==> src/rtl/present_dec_core.sv <==
// present_dec_core: iterative PRESENT-80 decryption, one round per clock.
// A request first walks the key schedule forward to K32 (KEYEXP), applies the
// K32 whitening, then runs the 31 inverse rounds while stepping the key back
// down to K1 (DEC).
// Optional feature: define PRESENT_DEC_KEYCACHE_EN to remember the last user
// key and its K32, so that a repeated key skips the forward key walk.
// Handshake: start is taken on a rising edge only while busy==0. busy is high
// from the accepting edge until the edge that raises done. done is a one-cycle
// pulse, and plaintext holds its value until the next done.
module present_dec_core #(
    parameter int ROUNDS = 31
) (
    input  logic        clk,
    input  logic        rst_n,
    input  logic        start,
    input  logic [63:0] ciphertext,
    input  logic [79:0] key,
    output logic        busy,
    output logic        done,
    output logic [63:0] plaintext,
    output logic [1:0]  dbg_state
);

    typedef enum logic [1:0] {
        IDLE   = 2'd0,
        KEYEXP = 2'd1,
        DEC    = 2'd2
    } fsm_t;

    localparam logic [4:0]  LAST   = 5'(ROUNDS);
    // S-box tables: nibble x of each constant holds S[x] (or Sinv[x]).
    localparam logic [63:0] S_TAB  = 64'h21748FE3DA09B65C;
    localparam logic [63:0] SI_TAB = 64'hA970364BD21C8FE5;

    fsm_t        fsm, fsm_nxt;
    logic [63:0] dstate, dstate_nxt;
    logic [79:0] kreg, kreg_nxt;
    logic [4:0]  cnt, cnt_nxt;
    logic        busy_nxt, done_nxt;
    logic [63:0] pt_nxt;
    logic [79:0] kexp, kdec;

`ifdef PRESENT_DEC_KEYCACHE_EN
    logic [79:0] cache_key, cache_key_nxt;
    logic [79:0] cache_k32, cache_k32_nxt;
    logic        cache_vld, cache_vld_nxt;
`endif

    // Forward key schedule step: K(i) -> K(i+1).
    function automatic logic [79:0] key_upd(input logic [79:0] k, input logic [4:0] i);
        logic [79:0] r;
        r          = {k[18:0], k[79:19]};
        r[79:76]   = S_TAB[{r[79:76], 2'b00} +: 4];
        r[19:15]   = r[19:15] ^ i;
        return r;
    endfunction

    // Reverse key schedule step: K(i+1) -> K(i).
    function automatic logic [79:0] key_inv(input logic [79:0] k, input logic [4:0] i);
        logic [79:0] r;
        r          = k;
        r[19:15]   = r[19:15] ^ i;
        r[79:76]   = SI_TAB[{r[79:76], 2'b00} +: 4];
        r          = {r[60:0], r[79:61]};
        return r;
    endfunction

    // Inverse permutation followed by the inverse S-box layer.
    function automatic logic [63:0] inv_layers(input logic [63:0] s);
        logic [63:0] p, q;
        for (int b = 0; b < 63; b++) begin
            p[6'(b)] = s[6'((16 * b) % 63)];
        end
        p[63] = s[63];
        for (int n = 0; n < 16; n++) begin
            q[6'(4 * n) +: 4] = SI_TAB[{p[6'(4 * n) +: 4], 2'b00} +: 4];
        end
        return q;
    endfunction

    assign kexp      = key_upd(kreg, cnt);
    assign kdec      = key_inv(kreg, cnt);
    assign dbg_state = fsm;

    // Next-state and datapath decode; every register holds unless its phase updates it.
    always_comb begin
        fsm_nxt    = fsm;
        dstate_nxt = dstate;
        kreg_nxt   = kreg;
        cnt_nxt    = cnt;
        busy_nxt   = busy;
        done_nxt   = 1'b0;
        pt_nxt     = plaintext;
`ifdef PRESENT_DEC_KEYCACHE_EN
        cache_key_nxt = cache_key;
        cache_k32_nxt = cache_k32;
        cache_vld_nxt = cache_vld;
`endif
        case (fsm)
            IDLE: begin
                if (start) begin
                    busy_nxt = 1'b1;
`ifdef PRESENT_DEC_KEYCACHE_EN
                    if (cache_vld && (key == cache_key)) begin
                        dstate_nxt = ciphertext ^ cache_k32[79:16];
                        kreg_nxt   = cache_k32;
                        cnt_nxt    = LAST;
                        fsm_nxt    = DEC;
                    end else begin
                        // The key is remembered now and marked valid only once
                        // its K32 exists, so an aborted run never leaves a bad pair.
                        dstate_nxt    = ciphertext;
                        kreg_nxt      = key;
                        cnt_nxt       = 5'd1;
                        fsm_nxt       = KEYEXP;
                        cache_key_nxt = key;
                        cache_vld_nxt = 1'b0;
                    end
`else
                    dstate_nxt = ciphertext;
                    kreg_nxt   = key;
                    cnt_nxt    = 5'd1;
                    fsm_nxt    = KEYEXP;
`endif
                end
            end
            KEYEXP: begin
                kreg_nxt = kexp;
                if (cnt == LAST) begin
                    dstate_nxt = dstate ^ kexp[79:16];
                    fsm_nxt    = DEC;
`ifdef PRESENT_DEC_KEYCACHE_EN
                    cache_k32_nxt = kexp;
                    cache_vld_nxt = 1'b1;
`endif
                end else begin
                    cnt_nxt = cnt + 5'd1;
                end
            end
            DEC: begin
                dstate_nxt = inv_layers(dstate) ^ kdec[79:16];
                kreg_nxt   = kdec;
                cnt_nxt    = cnt - 5'd1;
                if (cnt == 5'd1) begin
                    pt_nxt   = dstate_nxt;
                    done_nxt = 1'b1;
                    busy_nxt = 1'b0;
                    fsm_nxt  = IDLE;
                end
            end
            default: fsm_nxt = IDLE;
        endcase
    end

    // State, datapath and output registers; reset aborts any run in progress.
    always_ff @(posedge clk or negedge rst_n) begin
        if (!rst_n) begin
            fsm       <= IDLE;
            dstate    <= '0;
            kreg      <= '0;
            cnt       <= '0;
            busy      <= 1'b0;
            done      <= 1'b0;
            plaintext <= '0;
`ifdef PRESENT_DEC_KEYCACHE_EN
            cache_key <= '0;
            cache_k32 <= '0;
            cache_vld <= 1'b0;
`endif
        end else begin
            fsm       <= fsm_nxt;
            dstate    <= dstate_nxt;
            kreg      <= kreg_nxt;
            cnt       <= cnt_nxt;
            busy      <= busy_nxt;
            done      <= done_nxt;
            plaintext <= pt_nxt;
`ifdef PRESENT_DEC_KEYCACHE_EN
            cache_key <= cache_key_nxt;
            cache_k32 <= cache_k32_nxt;
            cache_vld <= cache_vld_nxt;
`endif
        end
    end

endmodule

==> config.mk <==
export PLATFORM = ihp-sg13g2
export DESIGN_NAME = present_dec_core
export DESIGN_NICKNAME = d
export VERILOG_FILES = /design/src/rtl/present_dec_core.sv
export SDC_FILE = /design/constraint.sdc
export NUM_CORES = 1
export LEC_CHECK = 0
export ABC_AREA = 1
export BUFFER_PORTS_ARGS = -buffer_cell sg13g2_buf_1
export CAP_MARGIN = 20
export CORE_MARGIN = 20
export CORE_UTILIZATION = 22
export DETAILED_ROUTE_END_ITERATION = 16
export PLACE_DENSITY = 0.89
export SLEW_MARGIN = 20
export SYNTH_ARGS = -nofsm -noshare
export SYNTH_HDL_FRONTEND = slang
export SYNTH_SLANG_ARGS = --single-unit
==> constraint.sdc <==
create_clock -name clk -period 0.9 [get_ports clk]
set_clock_uncertainty 0.1 [all_clocks]
set_input_delay 0.135 -clock clk [delete_from_list [all_inputs] [get_ports clk]]
set_output_delay 0.135 -clock clk [all_outputs]
set_load 0.01 [all_outputs]
==> results of run 1 <==
==> power by group through the flow <==
stage	registers, mW	logic, mW	clock network, mW
6_report	0.865	0.677	0.212
5_1_grt	0.880	0.759	0.229
4_1_cts	0.861	0.663	0.218
3_5_place_dp	0.848	0.641	0
3_3_place_gp	0.844	0.614	0
2_1_floorplan	0.834	0.494	0
==> synth_stat cells <==
cell and count:
buf_1 64, nand2_1 19, dfrbpq_1 9, nand3_1 9
nor2_1 9, inv_1 7, o21ai_1 3, a22oi_1 2
nand2_2 2, nor2b_2 2, xnor2_1 2, a21oi_1 1
nand2b_1 1, nor2b_1 1, nor3_1 1, tielo 1
==> logic make-up after synthesis <==
| family | after synthesis | synth area share |
|---|---|---|
| buffers and inverters | 71 | 0.360 |
| and+or+nand+nor | 44 | 0.257 |
| DFF | 9 | 0.316 |
| AOI/OAI and AO/OA | 6 | 0.0415 |
| xor gates and xnor gates | 2 | 0.0208 |
| other | 1 | 0.00520 |
==> routing by layer <==
metal,share of wire,vias up,GRT usage
Metal1,-,348,-
Metal2,0.54,236,0.0742
Metal3,0.45,8,0.0516
Metal4,0.0086,0,0
Metal5,0,-,0
==> cell type report <==
class	count	area share
clock buffers	3	0.0263
clock inverters	1	0.00329
flip-flops and latches	9	0.272
tie cells	64	0.280
inverters	7	0.0230
repair buffers	25	0.113
multi-input cells	52	0.283
==> worst max-delay path: stages, from the launching register on <==
cell      delay (ns)
dfrbpq_2        0.21
nand2_2         0.06
nor2b_2         0.06
nand3_1         0.10
nand2_2         0.12
nand3_1         0.09
nand2_1         0.05
==> repair_timing <==
item / in CTS / in global routing
pin swaps: 2 / 5
endpoints found under the setup margin: 6 / 8
gates resized for setup: 8 / 2
setup buffers: 0 / 3
==> state kept, by name, indices dropped and copies added (netlist names) <==
register	count
done	1
dbg_state	2
busy	1
cnt	5
==> per-stage QoR <==
stage	TNS (ns)	setup WS, ns	std cells
6_report	-0.0205	-0.00878	161
5_1_grt	-0.527	-0.0960	161
3_3_place_gp	-0.00750	-0.00576	155
3_5_place_dp	-0.0353	-0.0157	155
4_1_cts	-0.0108	-0.00580	159
2_1_floorplan	0	0.00482	196
==> path summary, 6_finish.rpt <==
kind	cells past startpoint	to	startpoint	slack, ns
worst min-delay path	3	busy	start	0.08
min in group asynchronous	1	cnt[0]	rst_n	0.10
worst max register to register	6	cnt[3]	cnt[0]	-0.009
max in group asynchronous	2	dbg_state[1]	rst_n	0.42
worst max-delay path	6	cnt[3]	cnt[0]	-0.009
worst min register to register	2	busy	busy	0.19
==> flow_summary.toml, run 1 <==
[outcome]
status = "finished, violations left"
violations = "negative setup slack"

[die]
coreArea_um2 = 5990
die_w_um = 120
start_util = 0.233
io_pins = 215
die_area_um2 = 14300
die_h_um = 120
fp-row-count = 20
nWellTaps = 0

[sta]
setup_ws_ns = -0.00878
setup_viol = 4
hold_violations = 0
slew_headroom = 0.947
timing.final.crit_share = 1.01
drv_fanout = 0
slew_viol_final = 0
worst_pin_slew_ns = 0.132
hold_ws_ns = 0.0823
timing.fmax_mhz = 1100
period_needed_ns = 0.909
rsz0062_at_grt = "true"

[global_routing]
grt_antenna_before_repair = 0
grt_start_max_net_pins = 9
grt_pass1_vias = 634
track_usage = 0.0308
grt_pass1_wl_mm = 4.70
overflow = 0

[clocking]
postCtsHoldBufs = 0
clk_pin_slew_ns = 0.04
cts_tree = "built"
cts_buffer_depth = 2
clock_latency_ns = 0.16
clock-root-buffer = "buf_4"
cts_made_buffers = 3
cts.sinks = 9
cts_max_level = 1

[cells_and_area]
nets = 309
final_core_util = 0.277
fillCellCount = 427
multiInputGateArea_um2 = 468
regArea_um2 = 450
final_common_cell = "tielo"
area_growth_syn_to_layout_pct = 18.6
final_cell_area_um2 = 1660
diodes = 0
layout-drive-gt1-share = 0.124
layout_common_cells = "tielo (64), buf_1 (22), nand2_1 (19)"

[power_and_ir_drop]
p_per_area_nw_per_um2 = 1060
intPower_mw = 1.18
ir_worst_vdd_mv = 5.55
swShare = 0.325
p_leak_nw = 273
p_total_mw = 1.75
comb_power_share = 0.386
clkPwrFrac = 0.121
switchingPower_mw = 0.570
p_seq_frac = 0.493

[synthesis]
yosysTopAreaCell = "buf_1"
synth-warning-count = 1
synth-seq-area-share = 0.316
netlist_area_um2 = 1400
ys_types = 16
ys_ff_latch = 9
synth_cells = 133
synthTopCellsByArea = "buf_1 (33%), dfrbpq_1 (32%), nand2_1 (9.9%)"
yosysTopAreaCellShare = 0.332
syn_avg_cell_area_um2 = 10.5

[critical_path]
start_kind = "register"
arrival_ns = 0.86
critPathCaptureType = "register"
cp_max_fo = 8
critPathRequiredTime_ns = 0.85
crit_type = "register to register"

[detailed_routing]
viasPerCell = 3.68
drtIter0Drc = 44
route.detailed.drc = 0
drtAntennaViolNets = 0
dr.pass1.iters = 4
num_vias = 592
routed_wl_mm = 3.27
wire_per_inst_um = 20.3
wl_metal4_um = 28
metal3_wirelength_mm = 1.47
wl_metal2_mm = 1.78

[run]
cap_violations = 0

[place]
hpwl_mm = 2.86
routabilityCongestion = 0.568
place_area_um2 = 1560
portBuffers = 6

[min_path]
min-delay-path-class = "input pin to register"
Power figures use the tool's default switching activity.
==> inputs of run 2 (changes only) <==
--- a/config.mk
+++ b/config.mk
@@ -9,9 +9,9 @@
 export BUFFER_PORTS_ARGS = -buffer_cell sg13g2_buf_1
 export CAP_MARGIN = 20
 export CORE_MARGIN = 20
-export CORE_UTILIZATION = 22
+export CORE_UTILIZATION = 25
 export DETAILED_ROUTE_END_ITERATION = 16
-export PLACE_DENSITY = 0.89
+export PLACE_DENSITY = 0.94
 export SLEW_MARGIN = 20
 export SYNTH_ARGS = -nofsm -noshare
 export SYNTH_HDL_FRONTEND = slang
==> constraint.sdc (replaced) <==
create_clock -name clk -period 0.91 [get_ports clk]
set_clock_uncertainty 0.1 [all_clocks]
set_input_delay 0.1365 -clock clk [delete_from_list [all_inputs] [get_ports clk]]
set_output_delay 0.1365 -clock clk [all_outputs]
set_load 0.01 [all_outputs]
==> flow_summary.toml, run 2 (synthesis gave the netlist of run 1 again) <==
[critical_path]
arrival_ns = 0.89
critPathRequiredTime_ns = 0.86
cpLargestDelayFamily = "simple AND/OR/NAND/NOR gates"
crit_type = "register to register"
start_kind = "register"
critPathCaptureType = "register"
crit_path_cell_trace = "nand2_2, nor2b_2, nand3_1, nand2_2, buf_8, nand3_1, nand2_1"
path_buf_inv = 1
crit_path_max_incr_delay_ns = 0.21
cp_max_fo = 4
slowest_stage = "dfrbpq_2"

[sta]
timing.fmax_mhz = 1070
setup_ws_ns = -0.0250
period_needed_ns = 0.935
hold_violations = 0
slew_viol_final = 0
setup_viol = 7
hold_ws_ns = 0.0757
slew_headroom = 0.945
drv_fanout = 0
rsz0062_at_grt = "true"
timing.final.crit_share = 1.03
worst_pin_slew_ns = 0.138

[clocking]
clock-root-buffer = "buf_4"
clock_latency_ns = 0.17
cts.sinks = 9
clk_pin_slew_ns = 0.04
cts_made_buffers = 3
cts_max_level = 1
cts_buffer_depth = 2
cts_tree = "built"

[global_routing]
track_usage = 0.0324
grt_pass1_vias = 664
grt_pass1_wl_mm = 4.51
overflow = 0
grt_antenna_before_repair = 0
grt_start_max_net_pins = 7

[detailed_routing]
num_vias = 615
viasPerCell = 3.84
routed_wl_mm = 3.21
dr.pass1.iters = 4
wire_per_inst_um = 20.1
drtAntennaViolNets = 0
drtIter0Drc = 20
route.detailed.drc = 0

[die]
start_util = 0.261
die_h_um = 115
die_area_um2 = 13200
die_w_um = 115
io_pins = 215
fp-row-count = 19
nWellTaps = 0
coreArea_um2 = 5340

[place]
placed_cells = 153
portBuffers = 6
hpwl_mm = 2.79
routabilityCongestion = 0.575
place_ws_ns = -0.0610

[power_and_ir_drop]
p_leak_nw = 232
ir_worst_vdd_mv = 5.91
p_total_mw = 1.80
p_per_area_nw_per_um2 = 1070

[cells_and_area]
diodes = 0
final_common_cell = "tielo"
area_growth_syn_to_layout_pct = 20.3
layout_common_cells = "tielo (64), buf_1 (20), nand2_1 (16)"
nets = 308
largest-register = "cnt"
layout-drive-gt1-share = 0.131
largest_reg_flops = 5
instances_no_fill = 160

[outcome]
violations = "negative setup slack"
status = "finished, violations left"

[min_path]
min-delay-path-class = "input pin to register"

[run]
cap_violations = 0
[run 2: final cells by class]
class	count	area, µm²
fillers	369	3660
repair buffers	24	210
multi-input cells	52	472
inverters	7	38.1
clock buffers	3	43.5
clock inverters	1	5.44
flip-flops and latches	9	446
tie cells	64	464
[run 2: repair_timing]
action,CTS,global route
endpoints found under the setup margin,7,9
pin swaps,3,1
resized for setup,7,6
setup buffers,3,0
hold buffers,0,0
[run 2: path summary, 6_finish.rpt]
path | start | endpoint | slack, ns | cells after the start
setup / recovery | cnt[0] | cnt[0] | -0.02 | 7
hold / removal | start | dbg_state[0] | 0.08 | 3
setup reg to reg | cnt[0] | cnt[0] | -0.02 | 7
hold reg to reg | busy | busy | 0.19 | 2
max in group asynchronous | rst_n | cnt[3] | 0.43 | 2
min in group asynchronous | rst_n | cnt[1] | 0.11 | 1
[run 2: power breakdown]
group | switching (mW) | internal [mW] | total, mW
registers | 0.0920 | 0.754 | 0.846
clock network | 0.0898 | 0.124 | 0.214
logic | 0.401 | 0.335 | 0.736
total | 0.582 | 1.21 | 1.80
[run 2: per-stage QoR]
step | setup TNS, ns | util | cell area [µm²]
after global placement | -0.00144 | 0.289 | 1540
final | -0.0970 | 0.314 | 1680
after global routing | -0.628 | 0.314 | 1680
after floorplan | 0 | - | 1850
after CTS | -0.0573 | 0.311 | 1660
after detailed placement | -0.244 | 0.289 | 1540
[run 2: worst reg2reg max path, stage by stage, from the launching register on]
cell      delay [ns]
dfrbpq_2        0.21
nand2_2         0.06
nor2b_2         0.05
nand3_1         0.11
nand2_2         0.09
buf_8           0.09
nand3_1         0.07
nand2_1         0.05
[run 2: metal layers]
metal / vias to the layer above / wire length, µm / GRT usage
Metal1: 347 / - / -
Metal5: - / 0 / 0
Metal2: 260 / 1730 / 0.0780
Metal4: 0 / 40 / 0
Metal3: 8 / 1440 / 0.0543
==> inputs of run 3 (changes only) <==
--- a/config.mk
+++ b/config.mk
@@ -8,10 +8,12 @@
 export ABC_AREA = 1
 export BUFFER_PORTS_ARGS = -buffer_cell sg13g2_buf_1
 export CAP_MARGIN = 20
-export CORE_MARGIN = 20
-export CORE_UTILIZATION = 25
+export CELL_PAD_IN_SITES_DETAIL_PLACEMENT = 1
+export CELL_PAD_IN_SITES_GLOBAL_PLACEMENT = 1
+export CORE_MARGIN = 25
+export CORE_UTILIZATION = 13
 export DETAILED_ROUTE_END_ITERATION = 16
-export PLACE_DENSITY = 0.94
+export PLACE_DENSITY = 0.93
 export SLEW_MARGIN = 20
 export SYNTH_ARGS = -nofsm -noshare
 export SYNTH_HDL_FRONTEND = slang
==> flow_summary.toml, run 3 (synthesis gave the netlist of run 1 again) <==
[cells_and_area]
largest_reg_flops = 5
final_core_util = 0.156
nets = 308
layout-drive-gt1-share = 0.100
largest-register = "cnt"
diodes = 0
layout_common_cells = "tielo (64), buf_1 (20), nand2_1 (17)"
fillCellCount = 850
final_cell_area_um2 = 1640
area_growth_syn_to_layout_pct = 17.4
final_common_cell = "tielo"

[outcome]
status = "finished, violations left"
violations = "negative setup slack"

[critical_path]
reg2regPathDepth = 6
arrival_ns = 0.89
critPathCaptureType = "register"
crit_end = "cnt[3]"
r2r_start = "cnt[1]"
crit_path_max_incr_delay_ns = 0.21
start_kind = "register"
ff2ff_setup_slack_ns = -0.03
cp_max_fo = 8
critPathRequiredTime_ns = 0.86
crit_type = "register to register"
r2r_end = "cnt[3]"
worstSetupStartpoint = "cnt[1]"
crit_path_cell_trace = "nand2_2, nor2b_2, nand3_1, nand2_2, nand3_1, nand2_1"
slowest_stage = "dfrbpq_2"

[detailed_routing]
route.detailed.drc = 0
routed_wl_mm = 3.93
drtIter0Drc = 22
wire_per_inst_um = 24.6
viasPerCell = 3.82
dr.pass1.iters = 4
drtAntennaViolNets = 0
num_vias = 611

[place]
portBuffers = 6
hpwl_mm = 3.55
routabilityCongestion = 0.539
place_area_um2 = 1570

[min_path]
min-delay-path-class = "input pin to register"

[sta]
setup_tns_ns = -0.117
rsz0062_at_grt = "true"
worst_pin_slew_ns = 0.146
setup_ws_ns = -0.0312
slew_headroom = 0.942
period_needed_ns = 0.941
timing.final.crit_share = 1.03
hold_ws_ns = 0.0880
hold_violations = 0
timing.fmax_mhz = 1060
setup_viol = 7
slew_viol_final = 0
drv_fanout = 0

[die]
start_util = 0.133
io_pins = 215
nWellTaps = 0
fp-row-count = 27
die_w_um = 154
coreArea_um2 = 10500
die_h_um = 154
die_area_um2 = 23600

[global_routing]
track_usage = 0.0216
grt_start_max_net_pins = 9
overflow = 0
grt_antenna_before_repair = 0
grt_pass1_wl_mm = 5.46
grt_pass1_vias = 702

[power_and_ir_drop]
p_leak_nw = 539
p_per_area_nw_per_um2 = 1070
ir_worst_vdd_mv = 8.80

[clocking]
cts_max_level = 1
postCtsHoldBufs = 0
cts_made_buffers = 3
cts_buffer_depth = 2
clock_latency_ns = 0.17
cts.sinks = 9
clock-root-buffer = "buf_4"
clk_pin_slew_ns = 0.04
cts_tree = "built"

[run]
cap_violations = 0
## run 3: metrics by stage
step	instances	setup slack (ns)	power [mW]
4_1_cts	161	-0.0155	1.73
2_1_floorplan	196	0.00605	1.31
5_1_grt	160	-0.106	1.89
6_report	160	-0.0312	1.75
3_3_place_gp	156	-0.0143	1.45
3_5_place_dp	156	-0.0510	1.50
## run 3: timing repair
action	CTS	global route
cloned	0	0
gates resized for setup	5	3
setup buffers	1	1
setup endpoints to repair	7	9
pin swaps	3	4
hold endpoints to repair	0	0
## run 3: critical path: cells and delay by family, from the launching register on
family / cells / cell delay, ns
simple gates: 6 / 0.51
flops: 1 / 0.21
## run 3: cell type report
| type | instances | area (µm²) | area share |
|---|---|---|---|
| multi-input cells | 52 | 457 | 0.279 |
| clock buffers | 3 | 43.5 | 0.0265 |
| repair buffers | 24 | 187 | 0.114 |
| tie cells | 64 | 464 | 0.283 |
| flip-flops and latches | 9 | 445 | 0.271 |
| clock inverters | 1 | 5.44 | 0.00332 |
| inverters | 7 | 38.1 | 0.0232 |
## run 3: routing by layer
layer	vias up	wire length (µm)	global-route usage
Metal5	-	0	0
Metal4	0	35	0
Metal3	6	1820	0.0356
Metal2	260	2070	0.0528
Metal1	345	-	-
## run 3: worst min path at each step
stage | startpoint | end | slack [ns] | cells past startpoint
3_3_place_gp | busy | busy | 0.18 | 2
2_1_floorplan | rst_n | busy | 0.13 | 0
4_1_cts | start | busy | 0.08 | 3
5_1_grt | start | busy | 0.09 | 3
3_5_place_dp | cnt[2] | cnt[2] | 0.20 | 2
6_report | start | busy | 0.09 | 3
## run 3: report_power, final
group	total (mW)	switching [mW]	internal, mW
combinational	0.702	0.411	0.291
sequential	0.832	0.0829	0.750
clock	0.218	0.0932	0.124
